Note: the PDK is modified. The flow below ran on IHP SG13G2 with a modified .lib file, in which the cells' delays, pin capacitances and power were randomly rescaled. The results are therefore not those of the original IHP SG13G2. The other PDK files (.lef, .gds, wire RC) are unchanged.

### src/rtl/rat_checkpoint_ctrl.sv
// Checkpoint scheduler for the RAT shadow pages: allocates one page per branch,
// pulses save/restore to the RAT, and reclaims wrong-path pages on a mispredict.
module rat_checkpoint_ctrl #(
  parameter int NUM_PAGES = 8,
  parameter int TAG_W     = 3
) (
  input  logic                 clk_i,
  input  logic                 reset_i,
  input  logic                 alloc_req_i,
  output logic [TAG_W-1:0]     alloc_tag_o,
  output logic                 stall_o,
  input  logic                 resolve_valid_i,
  input  logic [TAG_W-1:0]     resolve_tag_i,
  input  logic                 mispredict_i,
  output logic                 save_state_o,
  output logic [TAG_W-1:0]     save_page_o,
  output logic                 restore_state_o,
  output logic [TAG_W-1:0]     restore_page_o,
  output logic                 flush_o,
  output logic [NUM_PAGES-1:0] busy_mask_o,
  output logic [TAG_W:0]       count_o
);

  typedef enum logic [1:0] {
    IDLE    = 2'd0,
    RESTORE = 2'd1,
    RECOVER = 2'd2
  } state_e;

  state_e               state_q;
  logic [TAG_W-1:0]     head_q, head_d;
  logic [TAG_W-1:0]     tail_q, tail_d;
  logic [TAG_W:0]       count_q, count_d;
  logic [NUM_PAGES-1:0] busy_q, busy_d;
  logic [NUM_PAGES-1:0] done_q, done_d;
  logic                 save_state_q;
  logic [TAG_W-1:0]     save_page_q;
  logic                 restore_state_q;
  logic [TAG_W-1:0]     restore_page_q;
  logic                 flush_q;

  logic                 mp_hit;
  logic                 ok_hit;
  logic                 full;
  logic                 stall;
  logic                 alloc_fire;
  logic                 retire_en;
  logic [TAG_W-1:0]     age_t;
  logic [TAG_W:0]       span;
  logic [NUM_PAGES-1:0] kill;

  assign mp_hit     = resolve_valid_i & mispredict_i & busy_q[resolve_tag_i] & (state_q == IDLE);
  assign ok_hit     = resolve_valid_i & ~mispredict_i & busy_q[resolve_tag_i];
  assign full       = (count_q == (TAG_W+1)'(NUM_PAGES));
  assign stall      = full | (state_q != IDLE) | save_state_q | mp_hit;
  assign alloc_fire = alloc_req_i & ~stall;
  // A mispredict on the head page frees everything, so the head must not also retire.
  assign retire_en  = busy_q[head_q] & done_q[head_q] & ~(mp_hit & (resolve_tag_i == head_q));
  assign age_t      = resolve_tag_i - head_q;

  always_comb begin
    span = {1'b0, resolve_tag_i} - {1'b0, head_q};
    if (span[TAG_W]) begin
      span = span + (TAG_W+1)'(NUM_PAGES);
    end
  end

  // Pages at or younger than the mispredicted one (by age from head) are wrong-path.
  generate
    for (genvar gi = 0; gi < NUM_PAGES; gi++) begin : g_kill
      logic [TAG_W-1:0] age;
      assign age      = TAG_W'(gi) - head_q;
      assign kill[gi] = mp_hit & (age >= age_t);
    end
  endgenerate

  always_comb begin
    busy_d  = busy_q;
    done_d  = done_q;
    head_d  = head_q;
    tail_d  = tail_q;
    count_d = count_q;
    if (ok_hit) begin
      done_d[resolve_tag_i] = 1'b1;
    end
    if (retire_en) begin
      busy_d[head_q] = 1'b0;
      done_d[head_q] = 1'b0;
      head_d         = head_q + 1'b1;
    end
    if (mp_hit) begin
      busy_d  = busy_d & ~kill;
      done_d  = done_d & ~kill;
      tail_d  = resolve_tag_i;
      count_d = span - (TAG_W+1)'(retire_en);
    end else begin
      if (alloc_fire) begin
        busy_d[tail_q] = 1'b1;
        done_d[tail_q] = 1'b0;
        tail_d         = tail_q + 1'b1;
      end
      count_d = count_q + (TAG_W+1)'(alloc_fire) - (TAG_W+1)'(retire_en);
    end
  end

  always_ff @(posedge clk_i or posedge reset_i) begin
    if (reset_i) begin
      state_q         <= IDLE;
      head_q          <= '0;
      tail_q          <= '0;
      count_q         <= '0;
      busy_q          <= '0;
      done_q          <= '0;
      save_state_q    <= 1'b0;
      save_page_q     <= '0;
      restore_state_q <= 1'b0;
      restore_page_q  <= '0;
      flush_q         <= 1'b0;
    end else begin
      head_q          <= head_d;
      tail_q          <= tail_d;
      count_q         <= count_d;
      busy_q          <= busy_d;
      done_q          <= done_d;
      save_state_q    <= alloc_fire;
      if (alloc_fire) begin
        save_page_q <= tail_q;
      end
      restore_state_q <= 1'b0;
      flush_q         <= 1'b0;
      case (state_q)
        IDLE: begin
          if (mp_hit) begin
            state_q         <= RESTORE;
            restore_state_q <= 1'b1;
            restore_page_q  <= resolve_tag_i;
          end
        end
        RESTORE: begin
          state_q <= RECOVER;
          flush_q <= 1'b1;
        end
        RECOVER: begin
          state_q <= IDLE;
        end
        default: begin
          state_q <= IDLE;
        end
      endcase
    end
  end

  assign alloc_tag_o     = tail_q;
  assign stall_o         = stall;
  assign save_state_o    = save_state_q;
  assign save_page_o     = save_page_q;
  assign restore_state_o = restore_state_q;
  assign restore_page_o  = restore_page_q;
  assign flush_o         = flush_q;
  assign busy_mask_o     = busy_q;
  assign count_o         = count_q;

endmodule

### config.mk
export PLATFORM = ihp-sg13g2
export DESIGN_NAME = rat_checkpoint_ctrl
export DESIGN_NICKNAME = d
export VERILOG_FILES = /design/src/rtl/rat_checkpoint_ctrl.sv
export SDC_FILE = /design/constraint.sdc
export NUM_CORES = 1
export LEC_CHECK = 0
export BUFFER_PORTS_ARGS = -buffer_cell sg13g2_buf_2
export CORE_ASPECT_RATIO = 0.9
export CORE_MARGIN = 25
export CORE_UTILIZATION = 45
export CTS_CLUSTER_SIZE = 5
export DETAILED_ROUTE_END_ITERATION = 10
export LIB_FILES = /design/modified/sg13g2_stdcell_typ_1p20V_25C.lib
export MAX_ROUTING_LAYER = Metal4
export PLACE_DENSITY_LB_ADDON = 0.3
export SKIP_CTS_REPAIR_TIMING = 1
export SLEW_MARGIN = 20
export SYNTH_ARGS = -nofsm -noshare
export SYNTH_HDL_FRONTEND = slang
export SYNTH_SLANG_ARGS = --single-unit
export TNS_END_PERCENT = 10
### constraint.sdc
create_clock -name clk_i -period 3.4 [get_ports clk_i]
set_input_delay 1.02 -clock clk_i [delete_from_list [all_inputs] [get_ports clk_i]]
set_output_delay 1.02 -clock clk_i [all_outputs]
set_load 0.005 [all_outputs]
### ihp-sg13g2_excerpts/config.mk
# Some lines of ihp-sg13g2/config.mk
# A value set with ?= is a default, which the design's own settings replace.
export DONT_USE_CELLS += \
sg13g2_lgcp_1 \
sg13g2_sighold \
sg13g2_slgcp_1 \
sg13g2_dfrbp_2
export CORE_MARGIN ?= 17.5
export PLACE_DENSITY ?= 0.65
export MIN_ROUTING_LAYER    ?= Metal2
export MAX_ROUTING_LAYER    ?= Metal5
### ihp-sg13g2_excerpts/tech.lef
# Some lines of ihp-sg13g2/lef/sg13g2_tech.lef
LAYER Metal1
  TYPE ROUTING ;
  DIRECTION HORIZONTAL ;
  PITCH 0.42 ;
  WIDTH 0.16 ;
END Metal1
LAYER Metal2
  TYPE ROUTING ;
  DIRECTION VERTICAL ;
  PITCH 0.48 ;
  WIDTH 0.20 ;
END Metal2
LAYER Metal3
  TYPE ROUTING ;
  DIRECTION HORIZONTAL ;
  PITCH 0.42 ;
  WIDTH 0.20 ;
END Metal3
LAYER Metal4
  TYPE ROUTING ;
  DIRECTION VERTICAL ;
  PITCH 0.48 ;
  WIDTH 0.20 ;
END Metal4
LAYER Metal5
  TYPE ROUTING ;
  DIRECTION HORIZONTAL ;
  PITCH 0.42 ;
  WIDTH 0.20 ;
END Metal5
# Some lines of ihp-sg13g2/lef/sg13g2_stdcell.lef
SITE CoreSite
  CLASS CORE ;
  SIZE 0.48 BY 3.78 ;
END CoreSite
### ihp-sg13g2_excerpts/setRC.tcl
# Some lines of ihp-sg13g2/setRC.tcl
# Resistance in kohm and capacitance in pF, per um of wire. Final timing uses extracted values instead.
set_layer_rc -layer Metal2 -resistance 2.53519E-03 -capacitance 1.69121E-04
set_layer_rc -layer Metal3 -resistance 1.54329E-03 -capacitance 1.82832E-04
set_layer_rc -layer Metal4 -resistance 6.31424E-04 -capacitance 1.66454E-04
set_layer_rc -layer Metal5 -resistance 6.84051E-04 -capacitance 8.57431E-05
set_wire_rc -signal -resistance 2.07259E-03 -capacitance 1.73072E-04
set_wire_rc -clock -resistance 2.48603E-03 -capacitance 1.44812E-04
### ihp-sg13g2_excerpts/modified/cells.lib
/* Modified .lib (not the original IHP SG13G2 values) */
/* An excerpt, not the whole library; the values are the modified ones that the flow read. Cells:
   for some kinds of gate, the type with the most total area after synthesis of the first run. It
   also covers part of the worst setup path after layout of the first run. Some of that path's arcs
   have their delay table, with only the index points near the path's slews and loads. Where several
   tables fit an arc's edges, the slowest sets its delay; tables that set no delay on this path are
   left out. The other tables are samples, cut to their first index points. Everything else is left
   out. */
/* /design/modified/sg13g2_stdcell_typ_1p20V_25C.lib (modified) */
library (sg13g2_stdcell_typ_1p20V_25C) {
  delay_model : table_lookup;
  capacitive_load_unit (1,pf);
  leakage_power_unit : "1pW";
  time_unit : "1ns";
  voltage_unit : "1V";
  input_threshold_pct_fall : 50;
  input_threshold_pct_rise : 50;
  nom_voltage : 1.2;
  output_threshold_pct_fall : 50;
  output_threshold_pct_rise : 50;
  slew_lower_threshold_pct_fall : 20;
  slew_lower_threshold_pct_rise : 20;
  slew_upper_threshold_pct_fall : 80;
  slew_upper_threshold_pct_rise : 80;
  power_lut_template (POWER_7x7ds1) {
    variable_1 : input_transition_time;
    variable_2 : total_output_net_capacitance;
  }
  lu_table_template (TIMING_DELAY_7x7ds1) {
    variable_1 : input_net_transition;
    variable_2 : total_output_net_capacitance;
  }
  power_lut_template (passive_POWER_7x1ds1) {
    variable_1 : input_transition_time;
  }
  cell (sg13g2_a21oi_1) {
    area : 9.072;
    cell_leakage_power : 114.477;
    pin (Y) {
      direction : "output";
      function : "!((A1*A2)+B1)";
      timing () {
        related_pin : "A1";
        timing_sense : negative_unate;
        timing_type : combinational;
        cell_rise (TIMING_DELAY_7x7ds1) {
          index_1 ("0.0186, 0.0966, 0.174");
          index_2 ("0.001, 0.0234");
          values ( \
            "0.0858457, 0.327026", \
            "0.132945, 0.386426", \
            "0.158728, 0.436367" \
          );
        }
      }
      internal_power () {
        related_pin : "B1";
        rise_power (POWER_7x7ds1) {
          index_1 ("0.0186, 0.0966, 0.174");
          index_2 ("0.001, 0.0234, 0.039");
          values ( \
            "0.00156539, 0.00187772, 0.00184891", \
            "0.0015239, 0.00170401, 0.00173753", \
            "0.0016314, 0.00165057, 0.00169211" \
          );
        }
      }
    }
    pin (A1) {
      direction : "input";
      capacitance : 0.00289336;
    }
    pin (A2) {
      direction : "input";
      capacitance : 0.00292751;
    }
    pin (B1) {
      direction : "input";
      capacitance : 0.00276316;
    }
  }
  cell (sg13g2_and2_1) {
    area : 9.072;
    cell_leakage_power : 125.225;
    pin (X) {
      direction : "output";
      function : "(A*B)";
      timing () {
        related_pin : "A";
        timing_sense : positive_unate;
        timing_type : combinational;
        cell_rise (TIMING_DELAY_7x7ds1) {
          index_1 ("0.0186, 0.0966, 0.174");
          index_2 ("0.001, 0.0234, 0.039");
          values ( \
            "0.126628, 0.258007, 0.341479", \
            "0.188111, 0.321348, 0.404676", \
            "0.228457, 0.363272, 0.447032" \
          );
        }
      }
    }
    pin (A) {
      direction : "input";
      capacitance : 0.00177979;
    }
    pin (B) {
      direction : "input";
      capacitance : 0.00177528;
    }
  }
  cell (sg13g2_buf_1) {
    area : 7.2576;
    cell_leakage_power : 101.492;
    pin (X) {
      direction : "output";
      function : "A";
      timing () {
        related_pin : "A";
        timing_sense : positive_unate;
        timing_type : combinational;
        cell_rise (TIMING_DELAY_7x7ds1) {
          index_1 ("0.0966, 0.174");
          index_2 ("0.001, 0.0234");
          values ( \
            "0.114505, 0.205935", \
            "0.143227, 0.235675" \
          );
        }
      }
    }
    pin (A) {
      direction : "input";
      capacitance : 0.00160701;
    }
  }
  cell (sg13g2_buf_2) {
    area : 9.072;
    pin (X) {
      direction : "output";
      function : "A";
      timing () {
        related_pin : "A";
        timing_sense : positive_unate;
        timing_type : combinational;
        cell_fall (TIMING_DELAY_7x7ds1) {
          index_1 ("0.0186, 0.0966, 0.174");
          index_2 ("0.001, 0.0468, 0.078");
          values ( \
            "0.0842458, 0.169144, 0.217634", \
            "0.134314, 0.221006, 0.269613", \
            "0.167231, 0.256552, 0.305371" \
          );
        }
      }
    }
    pin (A) {
      direction : "input";
      capacitance : 0.00185967;
    }
  }
  cell (sg13g2_dfrbpq_1) {
    area : 48.9888;
    cell_leakage_power : 484.99;
    pin (Q) {
      direction : "output";
      function : "IQ";
      timing () {
        related_pin : "CLK";
        timing_sense : non_unate;
        timing_type : rising_edge;
        cell_rise (TIMING_DELAY_7x7ds1) {
          index_1 ("0.0186, 0.0966, 0.174");
          index_2 ("0.001, 0.0234");
          values ( \
            "0.259478, 0.367783", \
            "0.321846, 0.431105", \
            "0.364456, 0.473515" \
          );
        }
      }
    }
    pin (CLK) {
      direction : "input";
      capacitance : 0.0025758;
      internal_power () {
        rise_power (passive_POWER_7x1ds1) {
          index_1 ("0.0186, 0.0966");
          values ( \
            "0.00640714, 0.00618309" \
          );
        }
      }
    }
    pin (D) {
      direction : "input";
      capacitance : 0.00132025;
    }
    pin (RESET_B) {
      direction : "input";
      capacitance : 0.00473059;
    }
    ff (IQ,IQN) {
      clear : "RESET_B'";
      clocked_on : "CLK";
      next_state : "D";
    }
  }
  cell (sg13g2_inv_1) {
    area : 5.4432;
    cell_leakage_power : 51.0326;
    pin (Y) {
      direction : "output";
      function : "!(A)";
      timing () {
        related_pin : "A";
        timing_sense : negative_unate;
        timing_type : combinational;
        cell_rise (TIMING_DELAY_7x7ds1) {
          index_1 ("0.0186, 0.0966, 0.174");
          index_2 ("0.001, 0.0234, 0.039");
          values ( \
            "0.0213873, 0.0882928, 0.133262", \
            "0.0414267, 0.132474, 0.179236", \
            "0.0514377, 0.167471, 0.219686" \
          );
        }
      }
    }
    pin (A) {
      direction : "input";
      capacitance : 0.00203589;
    }
  }
  cell (sg13g2_mux2_1) {
    area : 18.144;
    cell_leakage_power : 288.217;
    pin (X) {
      direction : "output";
      function : "(!S*A0)+(S*A1)";
      timing () {
        related_pin : "S";
        timing_sense : negative_unate;
        timing_type : combinational;
        when : "(A0 * !A1)";
        cell_fall (TIMING_DELAY_7x7ds1) {
          index_1 ("0.0966, 0.174, 0.3294");
          index_2 ("0.001, 0.0234, 0.039");
          values ( \
            "0.266588, 0.368895, 0.425081", \
            "0.299562, 0.401687, 0.458104", \
            "0.346862, 0.449133, 0.505395" \
          );
        }
      }
      internal_power () {
        related_pin : "S";
        rise_power (POWER_7x7ds1) {
          index_1 ("0.0186, 0.0966, 0.174");
          index_2 ("0.001, 0.0234");
          values ( \
            "0.00798756, 0.00832249", \
            "0.00790718, 0.00822512", \
            "0.00787972, 0.00813536" \
          );
        }
      }
    }
    pin (A0) {
      direction : "input";
      capacitance : 0.0025303;
    }
    pin (A1) {
      direction : "input";
      capacitance : 0.002625;
    }
    pin (S) {
      direction : "input";
      capacitance : 0.00459578;
    }
  }
  cell (sg13g2_nand2_1) {
    area : 7.2576;
    cell_leakage_power : 85.3079;
    pin (Y) {
      direction : "output";
      function : "!(A*B)";
    }
    pin (A) {
      direction : "input";
      capacitance : 0.00291479;
    }
    pin (B) {
      direction : "input";
      capacitance : 0.0030079;
    }
  }
  cell (sg13g2_nand4_1) {
    area : 10.8864;
    pin (Y) {
      direction : "output";
      function : "!(A*B*C*D)";
      timing () {
        related_pin : "C";
        timing_sense : negative_unate;
        timing_type : combinational;
        cell_fall (TIMING_DELAY_7x7ds1) {
          index_1 ("0.0186, 0.0966, 0.174, 0.3294");
          index_2 ("0.001, 0.0234");
          values ( \
            "0.0791897, 0.257114", \
            "0.10484, 0.287102", \
            "0.122763, 0.31317", \
            "0.149237, 0.359991" \
          );
        }
      }
    }
    pin (A) {
      direction : "input";
      capacitance : 0.00289974;
    }
    pin (B) {
      direction : "input";
      capacitance : 0.00304044;
    }
    pin (C) {
      direction : "input";
      capacitance : 0.00305936;
    }
    pin (D) {
      direction : "input";
      capacitance : 0.00302933;
    }
  }
  cell (sg13g2_nor2_1) {
    area : 7.2576;
    cell_leakage_power : 72.1434;
    pin (Y) {
      direction : "output";
      function : "!(A+B)";
      timing () {
        related_pin : "B";
        timing_sense : negative_unate;
        timing_type : combinational;
        cell_rise (TIMING_DELAY_7x7ds1) {
          index_1 ("0.0186, 0.0966");
          index_2 ("0.001, 0.0234");
          values ( \
            "0.0428869, 0.20314", \
            "0.0705651, 0.245857" \
          );
        }
      }
    }
    pin (A) {
      direction : "input";
      capacitance : 0.00291905;
    }
    pin (B) {
      direction : "input";
      capacitance : 0.0028023;
    }
  }
  cell (sg13g2_o21ai_1) {
    area : 9.072;
    cell_leakage_power : 65.8528;
    pin (Y) {
      direction : "output";
      function : "!((A1+A2)*B1)";
      timing () {
        related_pin : "A1";
        timing_sense : negative_unate;
        timing_type : combinational;
        cell_rise (TIMING_DELAY_7x7ds1) {
          index_1 ("0.0186, 0.0966");
          index_2 ("0.001, 0.0234");
          values ( \
            "0.0868939, 0.290715", \
            "0.123953, 0.332842" \
          );
        }
      }
    }
    pin (A1) {
      direction : "input";
      capacitance : 0.00236009;
    }
    pin (A2) {
      direction : "input";
      capacitance : 0.00233842;
    }
    pin (B1) {
      direction : "input";
      capacitance : 0.00224674;
    }
  }
  cell (sg13g2_or2_1) {
    area : 9.072;
    cell_leakage_power : 88.4691;
    pin (X) {
      direction : "output";
      function : "(A+B)";
    }
    pin (A) {
      direction : "input";
      capacitance : 0.00204906;
    }
    pin (B) {
      direction : "input";
      capacitance : 0.00190661;
    }
  }
  cell (sg13g2_or4_1) {
    area : 14.5152;
    pin (X) {
      direction : "output";
      function : "(A+B+C+D)";
      timing () {
        related_pin : "B";
        timing_sense : positive_unate;
        timing_type : combinational;
        cell_rise (TIMING_DELAY_7x7ds1) {
          index_1 ("0.0186, 0.0966, 0.174");
          index_2 ("0.001, 0.0234, 0.039");
          values ( \
            "0.104161, 0.210656, 0.279201", \
            "0.168673, 0.275722, 0.344192", \
            "0.212878, 0.321784, 0.390168" \
          );
        }
      }
    }
    pin (A) {
      direction : "input";
      capacitance : 0.00214792;
    }
    pin (B) {
      direction : "input";
      capacitance : 0.00207263;
    }
    pin (C) {
      direction : "input";
      capacitance : 0.00204544;
    }
    pin (D) {
      direction : "input";
      capacitance : 0.0019773;
    }
  }
  cell (sg13g2_xnor2_1) {
    area : 14.5152;
    cell_leakage_power : 122.703;
    pin (Y) {
      direction : "output";
      function : "!(A^B)";
      timing () {
        related_pin : "A";
        timing_sense : non_unate;
        timing_type : combinational;
        cell_rise (TIMING_DELAY_7x7ds1) {
          index_1 ("0.0186, 0.0966");
          index_2 ("0.001, 0.0234");
          values ( \
            "0.0815942, 0.279622", \
            "0.122907, 0.327875" \
          );
        }
      }
    }
    pin (A) {
      direction : "input";
      capacitance : 0.00416012;
    }
    pin (B) {
      direction : "input";
      capacitance : 0.00376535;
    }
  }
}
# results with the modified .lib
Use of the excerpt's cells after synthesis of the first run
{ "synth_cell_usage": {"columns": ["lib_cell", "count", "area_um2"], "rows": [
  ["dfrbpq_1", 37, 1812.6],
  ["mux2_1", 15, 272.2],
  ["a21oi_1", 28, 254.0],
  ["o21ai_1", 26, 235.9],
  ["nor2_1", 29, 210.5],
  ["xnor2_1", 13, 188.7],
  ["nand2_1", 21, 152.4],
  ["inv_1", 19, 103.4],
  ["buf_1", 14, 101.6],
  ["and2_1", 9, 81.6],
  ["nand4_1", 5, 54.4],
  ["or2_1", 4, 36.3],
  ["buf_2", 3, 27.2],
  ["or4_1", 1, 14.5],
  ["types not in the excerpt (19)", 84, 1028.5],
  ["all cells", 308, 4573.9]
]} }

Worst setup path after layout of the first run, arc by arc
Loads are pin plus wire capacitance. Wire resistance can move a delay away from a plain table lookup.
{ "layout_path_start": {"kind": "input port to output port", "input_arrival_ns": 1.0200} }
{ "layout_path_arcs": {"columns": ["lib_cell", "pins", "edge_in_out", "input_wire_delay_ns", "input_slew_ns", "load_pF", "arc_delay_ns"], "rows": [
  ["buf_2", "A -> X", "rise -> rise", 0.0000, 0.0001, 0.0439, 0.1548],
  ["mux2_1", "S -> X", "rise -> fall", 0.0010, 0.1347, 0.0076, 0.3130],
  ["nor2_1", "B -> Y", "fall -> rise", 0.0001, 0.0752, 0.0107, 0.1373],
  ["buf_1", "A -> X", "rise -> rise", 0.0000, 0.1367, 0.0064, 0.1517],
  ["or4_1", "B -> X", "rise -> rise", 0.0000, 0.0539, 0.0137, 0.1938],
  ["nand4_1", "C -> Y", "rise -> fall", 0.0003, 0.1062, 0.0027, 0.1213],
  ["buf_2", "A -> X", "fall -> fall", 0.0000, 0.0962, 0.0078, 0.1470]
]} }
{ "layout_capture": {"t_arrival_ns": 2.2406, "t_required_ns": 2.3800, "setup_slack_ns": 0.1394} }

# results with the modified .lib
==> results.py, run 1 <==
metrics = {
    "final_layout": {
        "final.fill_count": 583,
        "drive_above_1_share_pct": 13.3,
        "diodes": 0,
        "num-nets-final": 375,
        "layout_common_cells": "dfrbpq_1 (37), buf_1 (36), buf_2 (34)",
        "final_common_cell": "dfrbpq_1",
        "synthToLayoutAreaGrowth_pct": 11.0,
    },
    "floorplanning": {
        "die_w_um": 156,
        "fp.dieH_um": 146,
        "rows": 24,
        "dieArea_um2": 22800,
        "io_pins": 33,
        "core_region_area_um2": 9580,
        "initial_core_util_pct": 47.7,
        "nWellTaps": 0,
    },
    "routing": {
        "first_pass_iters": 4,
        "drt_wl_total_um": 9630,
        "wl_metal2_um": 4760,
        "drc": 0,
        "routed_via_density": 6.44,
        "final_antenna_net_count": 0,
        "topRoutingLayerUsed": "Metal4",
        "routedWlPerCell_um": 26.2,
        "metal4_length_um": 414,
        "dr_wl_metal3_um": 4460,
        "vias": 2370,
        "drt_iter0_markers": 138,
    },
    "sta": {
        "rsz0062_at_grt": "false",
        "layout_setup_ws_ps": 139,
        "period_share_pct": 95.9,
        "slew_headroom_pct": 79.2,
        "hold_slack_ps": 440,
        "finClkSkew_ps": 6.38,
        "slew_violations": 0,
        "period_needed_ps": 3260,
        "worstMarginPinSlew_ps": 522,
        "drv_fanout": 0,
        "fmax_mhz": 307,
        "hold_violations": 0,
        "setup_viol": 0,
    },
    "power_and_ir_drop": {
        "irDropWorstVdd_v": 0.00435,
        "power.leakage_nw": 214,
        "pwr_density_cell_nw_per_um2": 309,
    },
    "cts": {
        "cts_buffers": 9,
        "cts_root_buf": "buf_4",
        "clkLatencyLatePin_ps": 320,
        "clk_pin_slew_ps": 60,
        "cts.sinks": 37,
        "clockBufferDepth": 2,
        "cts_tree": "built",
        "h-tree-depth": 3,
    },
    "worst_setup_path": {
        "crit_top_cell": "buf_2",
        "cp_slowest_stage_delay_ps": 310,
        "crit_slowest_cell": "mux2_1",
        "r2r_slack_ps": 430,
        "rr_startpoint": "head_q[2]",
        "path_max_fanout": 7,
        "critical_path_required_ps": 2380,
        "worst-setup-path-type": "primary input to primary output",
        "arrival_ps": 2240,
        "r2r_end": "count_o[1]",
        "crit_end": "stall_o",
        "r2r_cells": 9,
        "worstPathCellList": "buf_2 -> mux2_1 -> nor2_1 -> buf_1 -> or4_1 -> nand4_1 -> buf_2",
        "worst_setup_path_end_kind": "primary output",
        "startpoint": "resolve_tag_i[2]",
        "start_kind": "primary input",
    },
    "global_routing": {
        "grt_pass1_vias": 2408,
        "grt_max_degree": 9,
        "track_usage_pct": 8.12,
        "antenna_found_initial": 0,
        "grt_first_pass_wirelength_um": 15300,
        "grt_overflow": 0,
    },
    "min_path": {
        "holdPathStages": 2,
        "min_path_type": "register to register",
    },
    "synth": {
        "synth-seq-cells": 37,
        "synth_area_leaders": "dfrbpq_1 (40%), mux2_1 (6.0%), a21oi_1 (5.6%)",
        "syn_inst": 308,
        "yosysWarnings": 1,
        "synth_top_area_share_pct": 39.6,
        "synth_top_flop_cell": "dfrbpq_1",
        "ys_types": 33,
        "synth_top_area_cell": "dfrbpq_1",
        "syn-mean-instance-area_um2": 14.9,
        "yosysSeqAreaShare_pct": 39.6,
        "syn_area_um2": 4570,
        "synth_nets": 316,
    },
    "job": {
        "maxCapViolCount": 0,
    },
    "placed_design": {
        "dpl_worst_slack_ps": -15.0,
        "portBuffers": 32,
        "place.gp.congestion": 0.628,
        "dp_hpwl_um": 7780,
    },
    "status": {
        "status": "completed",
    },
}
where the power goes:
group | total [mW] | internal [mW] | switching [mW]
Clock | 0.231 | 0.139 | 0.0919
Combinational | 0.730 | 0.356 | 0.374
Sequential | 0.608 | 0.494 | 0.114
Total | 1.57 | 0.989 | 0.580
flip-flops by register name (all words and copies together), names as in the netlist, 2 cells and up:
register,cells
done_q,8
restore_page_o,3
count_o,4
save_page_o,3
busy_mask_o,8
state_q,2
head_q,3
alloc_tag_o,3
area by class of cell:
class | count | area (um2) | share of cell area [%]
sequential | 37 | 1810 | 35.7
multi-input combinational | 230 | 2420 | 47.6
clock buffer | 12 | 174 | 3.43
timing repair buffer | 70 | 570 | 11.2
inverter | 19 | 103 | 2.04
worst min-delay path by stage:
stage / start / to / slack, ps
2_1_floorplan: state_q[1] / flush_o / 390
3_3_place_gp: state_q[1] / flush_o / 410
3_5_place_dp: restore_page_o[2] / restore_page_o[2] / 420
4_1_cts: state_q[1] / state_q[1] / 450
5_1_grt: state_q[1] / flush_o / 480
6_report: restore_page_o[2] / restore_page_o[2] / 440
cells in the mapped netlist, types with 2 or more instances:
cell / instances
xnor2_1: 13
mux2_1: 15
a21oi_1: 28
o21ai_1: 26
inv_1: 19
a221oi_1: 7
nor3_1: 13
a22oi_1: 6
nand4_1: 5
mux4_1: 2
nand2_1: 21
nand3_1: 10
nor4_1: 2
buf_1: 14
nand2b_1: 7
nor2b_1: 10
or2_1: 4
and2_1: 9
buf_2: 3
dfrbpq_1: 37
nor2_1: 29
xor2_1: 3
buf_4: 3
and3_1: 3
a21o_1: 11
metal layers:
metal / track usage, % / vias up
Metal5: - / -
Metal4: 0.315 / 0
Metal3: 9.70 / 70
Metal2: 13.9 / 1079
Metal1: - / 1221
critical path: cells and delay by family:
family | cells | cell delay, ps
buf+inv | 3 | 450
mux | 1 | 310
simple gates | 3 | 450
through the flow:
step,TNS [ps],power (mW),cells,cell area [um2],util [%]
final,0,1.57,368,5080,53.0
after global routing,0,1.71,368,5080,53.0
after CTS,0,1.58,366,5060,52.8
after detailed placement,-35.0,1.35,354,4890,51.0
after global placement,0,1.33,354,4890,51.0
after floorplan,0,1.10,308,4570,-
cell families after synthesis:
logic type	share of synthesized area, %
AO/OA/AOI/OAI	17.4
XOR/XNOR	5.08
buffers and inverters	7.54
flip-flops	39.6
multiplexers	7.62
AND/OR/NAND/NOR	22.7
Note: power is estimated with default switching activity, not from simulation.
==> run 2, diff against run 1 <==
- BUFFER_PORTS_ARGS: -buffer_cell sg13g2_buf_2 -> default
- DONT_BUFFER_PORTS: default -> 1
- PLACE_DENSITY_LB_ADDON: 0.3 -> default
# results with the modified .lib
==> results.py, run 2 (synthesis gave the netlist of run 1 again) <==
metrics = {
    "status": {
        "status": "completed",
    },
    "worst_setup_path": {
        "start_kind": "register",
        "cpLargestDelayFamily": "buffers and inverters",
        "crit_buf_inv": 3,
        "critical_path_required_ps": 3510,
        "worstPathCellList": "buf_1 -> buf_1 -> xnor2_1 -> nand4_1 -> nor2_1 -> a221oi_1 -> buf_2 -> a221oi_1 -> xor2_1 -> mux2_1",
        "worst-setup-path-type": "register to register",
        "worst_setup_path_end_kind": "register",
        "r2r_slack_ps": 400,
        "path_max_fanout": 7,
        "arrival_ps": 3110,
        "cp_slowest_stage_delay_ps": 440,
        "crit_slowest_cell": "dfrbpq_1",
    },
    "final_layout": {
        "final_common_cell": "dfrbpq_1",
        "final_area_um2": 4700,
        "final.fill_count": 580,
        "num-nets-final": 331,
        "drive_above_1_share_pct": 5.56,
        "diodes": 0,
        "multi_input_comb_area_um2": 2420,
        "final-seq-area_um2": 1810,
        "synthToLayoutAreaGrowth_pct": 2.78,
        "layout_common_cells": "dfrbpq_1 (37), nor2_1 (29), a21oi_1 (28)",
    },
    "routing": {
        "vias": 2231,
        "first_pass_iters": 4,
        "drt_wl_total_um": 9590,
        "routedWlPerCell_um": 29.6,
        "drt_iter0_markers": 226,
        "routed_via_density": 6.89,
        "final_antenna_net_count": 0,
        "drc": 0,
    },
    "placed_design": {
        "dp_hpwl_um": 7510,
        "dpl_worst_slack_ps": 9.72,
        "place.gp.congestion": 0.608,
        "placed_area_um2": 4520,
        "portBuffers": 0,
    },
    "floorplanning": {
        "rows": 24,
        "core_region_area_um2": 9580,
        "io_pins": 33,
        "dieArea_um2": 22800,
        "initial_core_util_pct": 47.7,
        "nWellTaps": 0,
        "fp.dieH_um": 146,
        "die_w_um": 156,
    },
    "power_and_ir_drop": {
        "power.leakage_nw": 227,
        "clock_power_share_pct": 15.7,
        "p_int_mw": 0.916,
        "p_sw_mw": 0.571,
        "irDropWorstVdd_v": 0.00317,
        "p_comb_share_pct": 42.1,
        "pwr_density_cell_nw_per_um2": 316,
        "p_seq_share_pct": 42.3,
        "p_sw_share_pct": 38.4,
    },
    "global_routing": {
        "grt_pass1_vias": 2292,
        "grt_first_pass_wirelength_um": 15300,
        "track_usage_pct": 8.19,
        "grt_max_degree": 27,
        "grt_overflow": 0,
        "antenna_found_initial": 0,
    },
    "sta": {
        "fmax_mhz": 333,
        "slew_headroom_pct": 78.7,
        "setup_viol": 0,
        "drv_fanout": 0,
        "hold_violations": 0,
        "slew_violations": 0,
        "period_share_pct": 88.3,
        "layout_setup_ws_ps": 397,
        "worstMarginPinSlew_ps": 533,
        "rsz0062_at_grt": "false",
        "finClkSkew_ps": 10.2,
        "period_needed_ps": 3000,
        "tns_ps": 0,
    },
    "cts": {
        "cts_buffers": 9,
        "cts_tree": "built",
        "cts.sinks": 37,
        "clkLatencyLatePin_ps": 310,
        "cts_root_buf": "buf_4",
        "clk_pin_slew_ps": 50,
        "h-tree-depth": 3,
        "clockBufferDepth": 2,
    },
    "min_path": {
        "min_path_type": "register to register",
    },
    "job": {
        "maxCapViolCount": 0,
    },
}
-- run 2: cell types whose count changed in the layout (fill, tap and decap cells not counted) --
cell and change:
buf_1 -13, buf_2 -31
-- run 2: cell type report --
cell class / instances / area share [%]
multi-input cells: 230 / 51.4
repair buffers: 26 / 4.13
inverters: 19 / 2.20
flip-flops and latches: 37 / 38.6
clock buffers: 12 / 3.71
-- run 2: path summary, 6_finish.rpt --
check / from / end / cells after the start
setup / recovery: head_q[2] / count_o[1] / 10
hold / removal: state_q[1] / flush_o / 1
setup reg to reg: head_q[2] / count_o[1] / 10
hold reg to reg: state_q[1] / flush_o / 1
max in group asynchronous: reset_i / save_page_o[0] / 3
min in group asynchronous: reset_i / head_q[0] / 1
-- run 2: layer usage --
metal	wire length (um)	track usage, %	vias up
Metal1	-	-	1126
Metal2	4650	13.9	1046
Metal3	4610	10.2	59
Metal4	322	0	0
Metal5	0	-	-
-- run 2: per-stage QoR --
step | util [%] | instances | hold WS (ps) | total power [mW]
floorplan | - | 308 | 395 | 1.10
global placement | 47.1 | 311 | 413 | 1.24
detailed placement | 47.1 | 311 | 423 | 1.25
CTS | 49.0 | 323 | 449 | 1.49
global route | 49.1 | 324 | 489 | 1.62
finish | 49.1 | 324 | 447 | 1.49
-- run 2: power by group through the flow --
stage          Clock [mW]  Sequential, mW  Combinational, mW
4_1_cts             0.236           0.637              0.616
3_3_place_gp            0           0.642              0.599
6_report            0.233           0.628              0.626
3_5_place_dp            0           0.642              0.611
5_1_grt             0.257           0.657              0.708
2_1_floorplan           0           0.566              0.536
==> run 3, diff against run 2 <==
- CORE_ASPECT_RATIO: 0.9 -> 1.1
# results with the modified .lib
==> results.py, run 3 (synthesis gave the netlist of run 1 again) <==
metrics = {
    "status": {
        "status": "completed",
    },
    "sta": {
        "slew_violations": 0,
        "hold_violations": 0,
        "slew_headroom_pct": 81.4,
        "period_needed_ps": 3060,
        "setup_viol": 0,
        "fmax_mhz": 327,
        "worstMarginPinSlew_ps": 466,
        "period_share_pct": 90.0,
        "tns_ps": 0,
        "rsz0062_at_grt": "false",
        "finClkSkew_ps": 5.70,
        "drv_fanout": 0,
    },
    "routing": {
        "drt_wl_total_um": 9550,
        "drt_iter0_markers": 181,
        "first_pass_iters": 4,
        "routed_via_density": 6.98,
        "final_antenna_net_count": 0,
        "drc": 0,
        "routedWlPerCell_um": 29.5,
        "vias": 2261,
    },
    "floorplanning": {
        "io_pins": 33,
        "rows": 27,
        "dieArea_um2": 22800,
        "die_w_um": 146,
        "core_region_area_um2": 9750,
        "fp.dieH_um": 156,
        "nWellTaps": 0,
        "initial_core_util_pct": 46.9,
    },
    "global_routing": {
        "track_usage_pct": 8.23,
        "grt_max_degree": 27,
        "antenna_found_initial": 0,
        "grt_first_pass_wirelength_um": 14900,
        "grt_pass1_vias": 2305,
        "grt_overflow": 0,
    },
    "cts": {
        "cts.sinks": 37,
        "clockBufferDepth": 2,
        "clkLatencyLatePin_ps": 310,
        "clk_pin_slew_ps": 60,
        "cts_buffers": 9,
        "cts_tree": "built",
        "cts_root_buf": "buf_4",
        "h-tree-depth": 3,
    },
    "worst_setup_path": {
        "rr_startpoint": "head_q[2]",
        "worst_setup_path_end_kind": "register",
        "r2r_slack_ps": 340,
        "cpLargestDelayFamily": "compound AO/OA/AOI/OAI gates",
        "crit_top_cell": "a221oi_1",
        "crit_buf_inv": 1,
        "r2r_end": "count_o[1]",
        "crit_slowest_cell": "dfrbpq_1",
        "arrival_ps": 3180,
        "r2r_cells": 8,
        "worst-setup-path-type": "register to register",
        "path_max_fanout": 6,
        "cp_slowest_stage_delay_ps": 460,
        "start_kind": "register",
        "worstPathCellList": "mux2_1 -> and3_1 -> a221oi_1 -> a221oi_1 -> buf_1 -> a221oi_1 -> xor2_1 -> mux2_1",
        "critical_path_required_ps": 3520,
    },
    "min_path": {
        "hold_end": "flush_o",
        "min_from": "state_q[1]",
        "holdPathStages": 1,
        "min_path_type": "register to register",
    },
    "placed_design": {
        "place.gp.congestion": 0.625,
        "portBuffers": 0,
        "dp_hpwl_um": 7540,
    },
    "final_layout": {
        "layout_common_cells": "dfrbpq_1 (37), nor2_1 (29), a21oi_1 (28)",
        "num-nets-final": 331,
        "final_common_cell": "dfrbpq_1",
        "final-seq-area_um2": 1810,
        "drive_above_1_share_pct": 5.25,
        "diodes": 0,
        "synthToLayoutAreaGrowth_pct": 2.74,
        "multi_input_comb_area_um2": 2420,
        "final.fill_count": 601,
    },
    "power_and_ir_drop": {
        "irDropWorstVdd_v": 0.00228,
        "power.leakage_nw": 233,
        "pwr_density_cell_nw_per_um2": 314,
        "p_total_mw": 1.48,
    },
    "job": {
        "maxCapViolCount": 0,
    },
}
-- run 3: cell count changes in the layout (fill, tap and decap cells not counted) --
cell / before / now
buf_1: 23 / 24
buf_2: 3 / 2
-- run 3: per-layer routing --
layer | global-route usage, % | wire [um] | part of all wire [%]
Metal2 | 15.1 | 4990 | 52
Metal3 | 9.13 | 4140 | 43
Metal4 | 0.224 | 418 | 4.4
Metal5 | - | 0 | 0
-- run 3: power by group --
group | internal (mW) | switching [mW]
clock | 0.139 | 0.0946
sequential | 0.494 | 0.134
combinational | 0.281 | 0.334
total | 0.914 | 0.562
-- run 3: metrics by stage --
| stage | util (%) | cell area (um2) | std cells | setup WS, ps | hold slack (ps) |
|---|---|---|---|---|---|
| 2_1_floorplan | - | 4570 | 308 | 386 | 395 |
| 3_3_place_gp | 46.4 | 4530 | 312 | 223 | 405 |
| 3_5_place_dp | 46.4 | 4530 | 312 | 166 | 426 |
| 4_1_cts | 48.2 | 4700 | 324 | 386 | 451 |
| 5_1_grt | 48.2 | 4700 | 324 | 144 | 481 |
| 6_report | 48.2 | 4700 | 324 | 341 | 449 |
-- run 3: worst reg2reg max path, stage by stage, from the launching register on --
cell and delay (ps):
dfrbpq_1 460, mux2_1 340, and3_1 190, a221oi_1 320
a221oi_1 460, buf_1 290, a221oi_1 370, xor2_1 240
mux2_1 190
-- run 3: how the worst max path moves through the flow --
stage                                start         end  slack [ps]  cells after the start
after CTS                 resolve_tag_i[2]     stall_o         390                      4
after global placement    resolve_tag_i[2]  count_o[1]         220                      8
after global routing             head_q[2]  count_o[1]         140                      8
after floorplan           resolve_tag_i[2]  count_o[1]         390                      9
final                            head_q[2]  count_o[1]         340                      8
after detailed placement  resolve_tag_i[2]  count_o[1]         170                      8
-- run 3: final cells by class --
type	instances	area share (%)
clock buffer	12	3.71
multi-input combinational	230	51.4
sequential	37	38.6
timing repair buffer	26	4.09
inverter	19	2.20
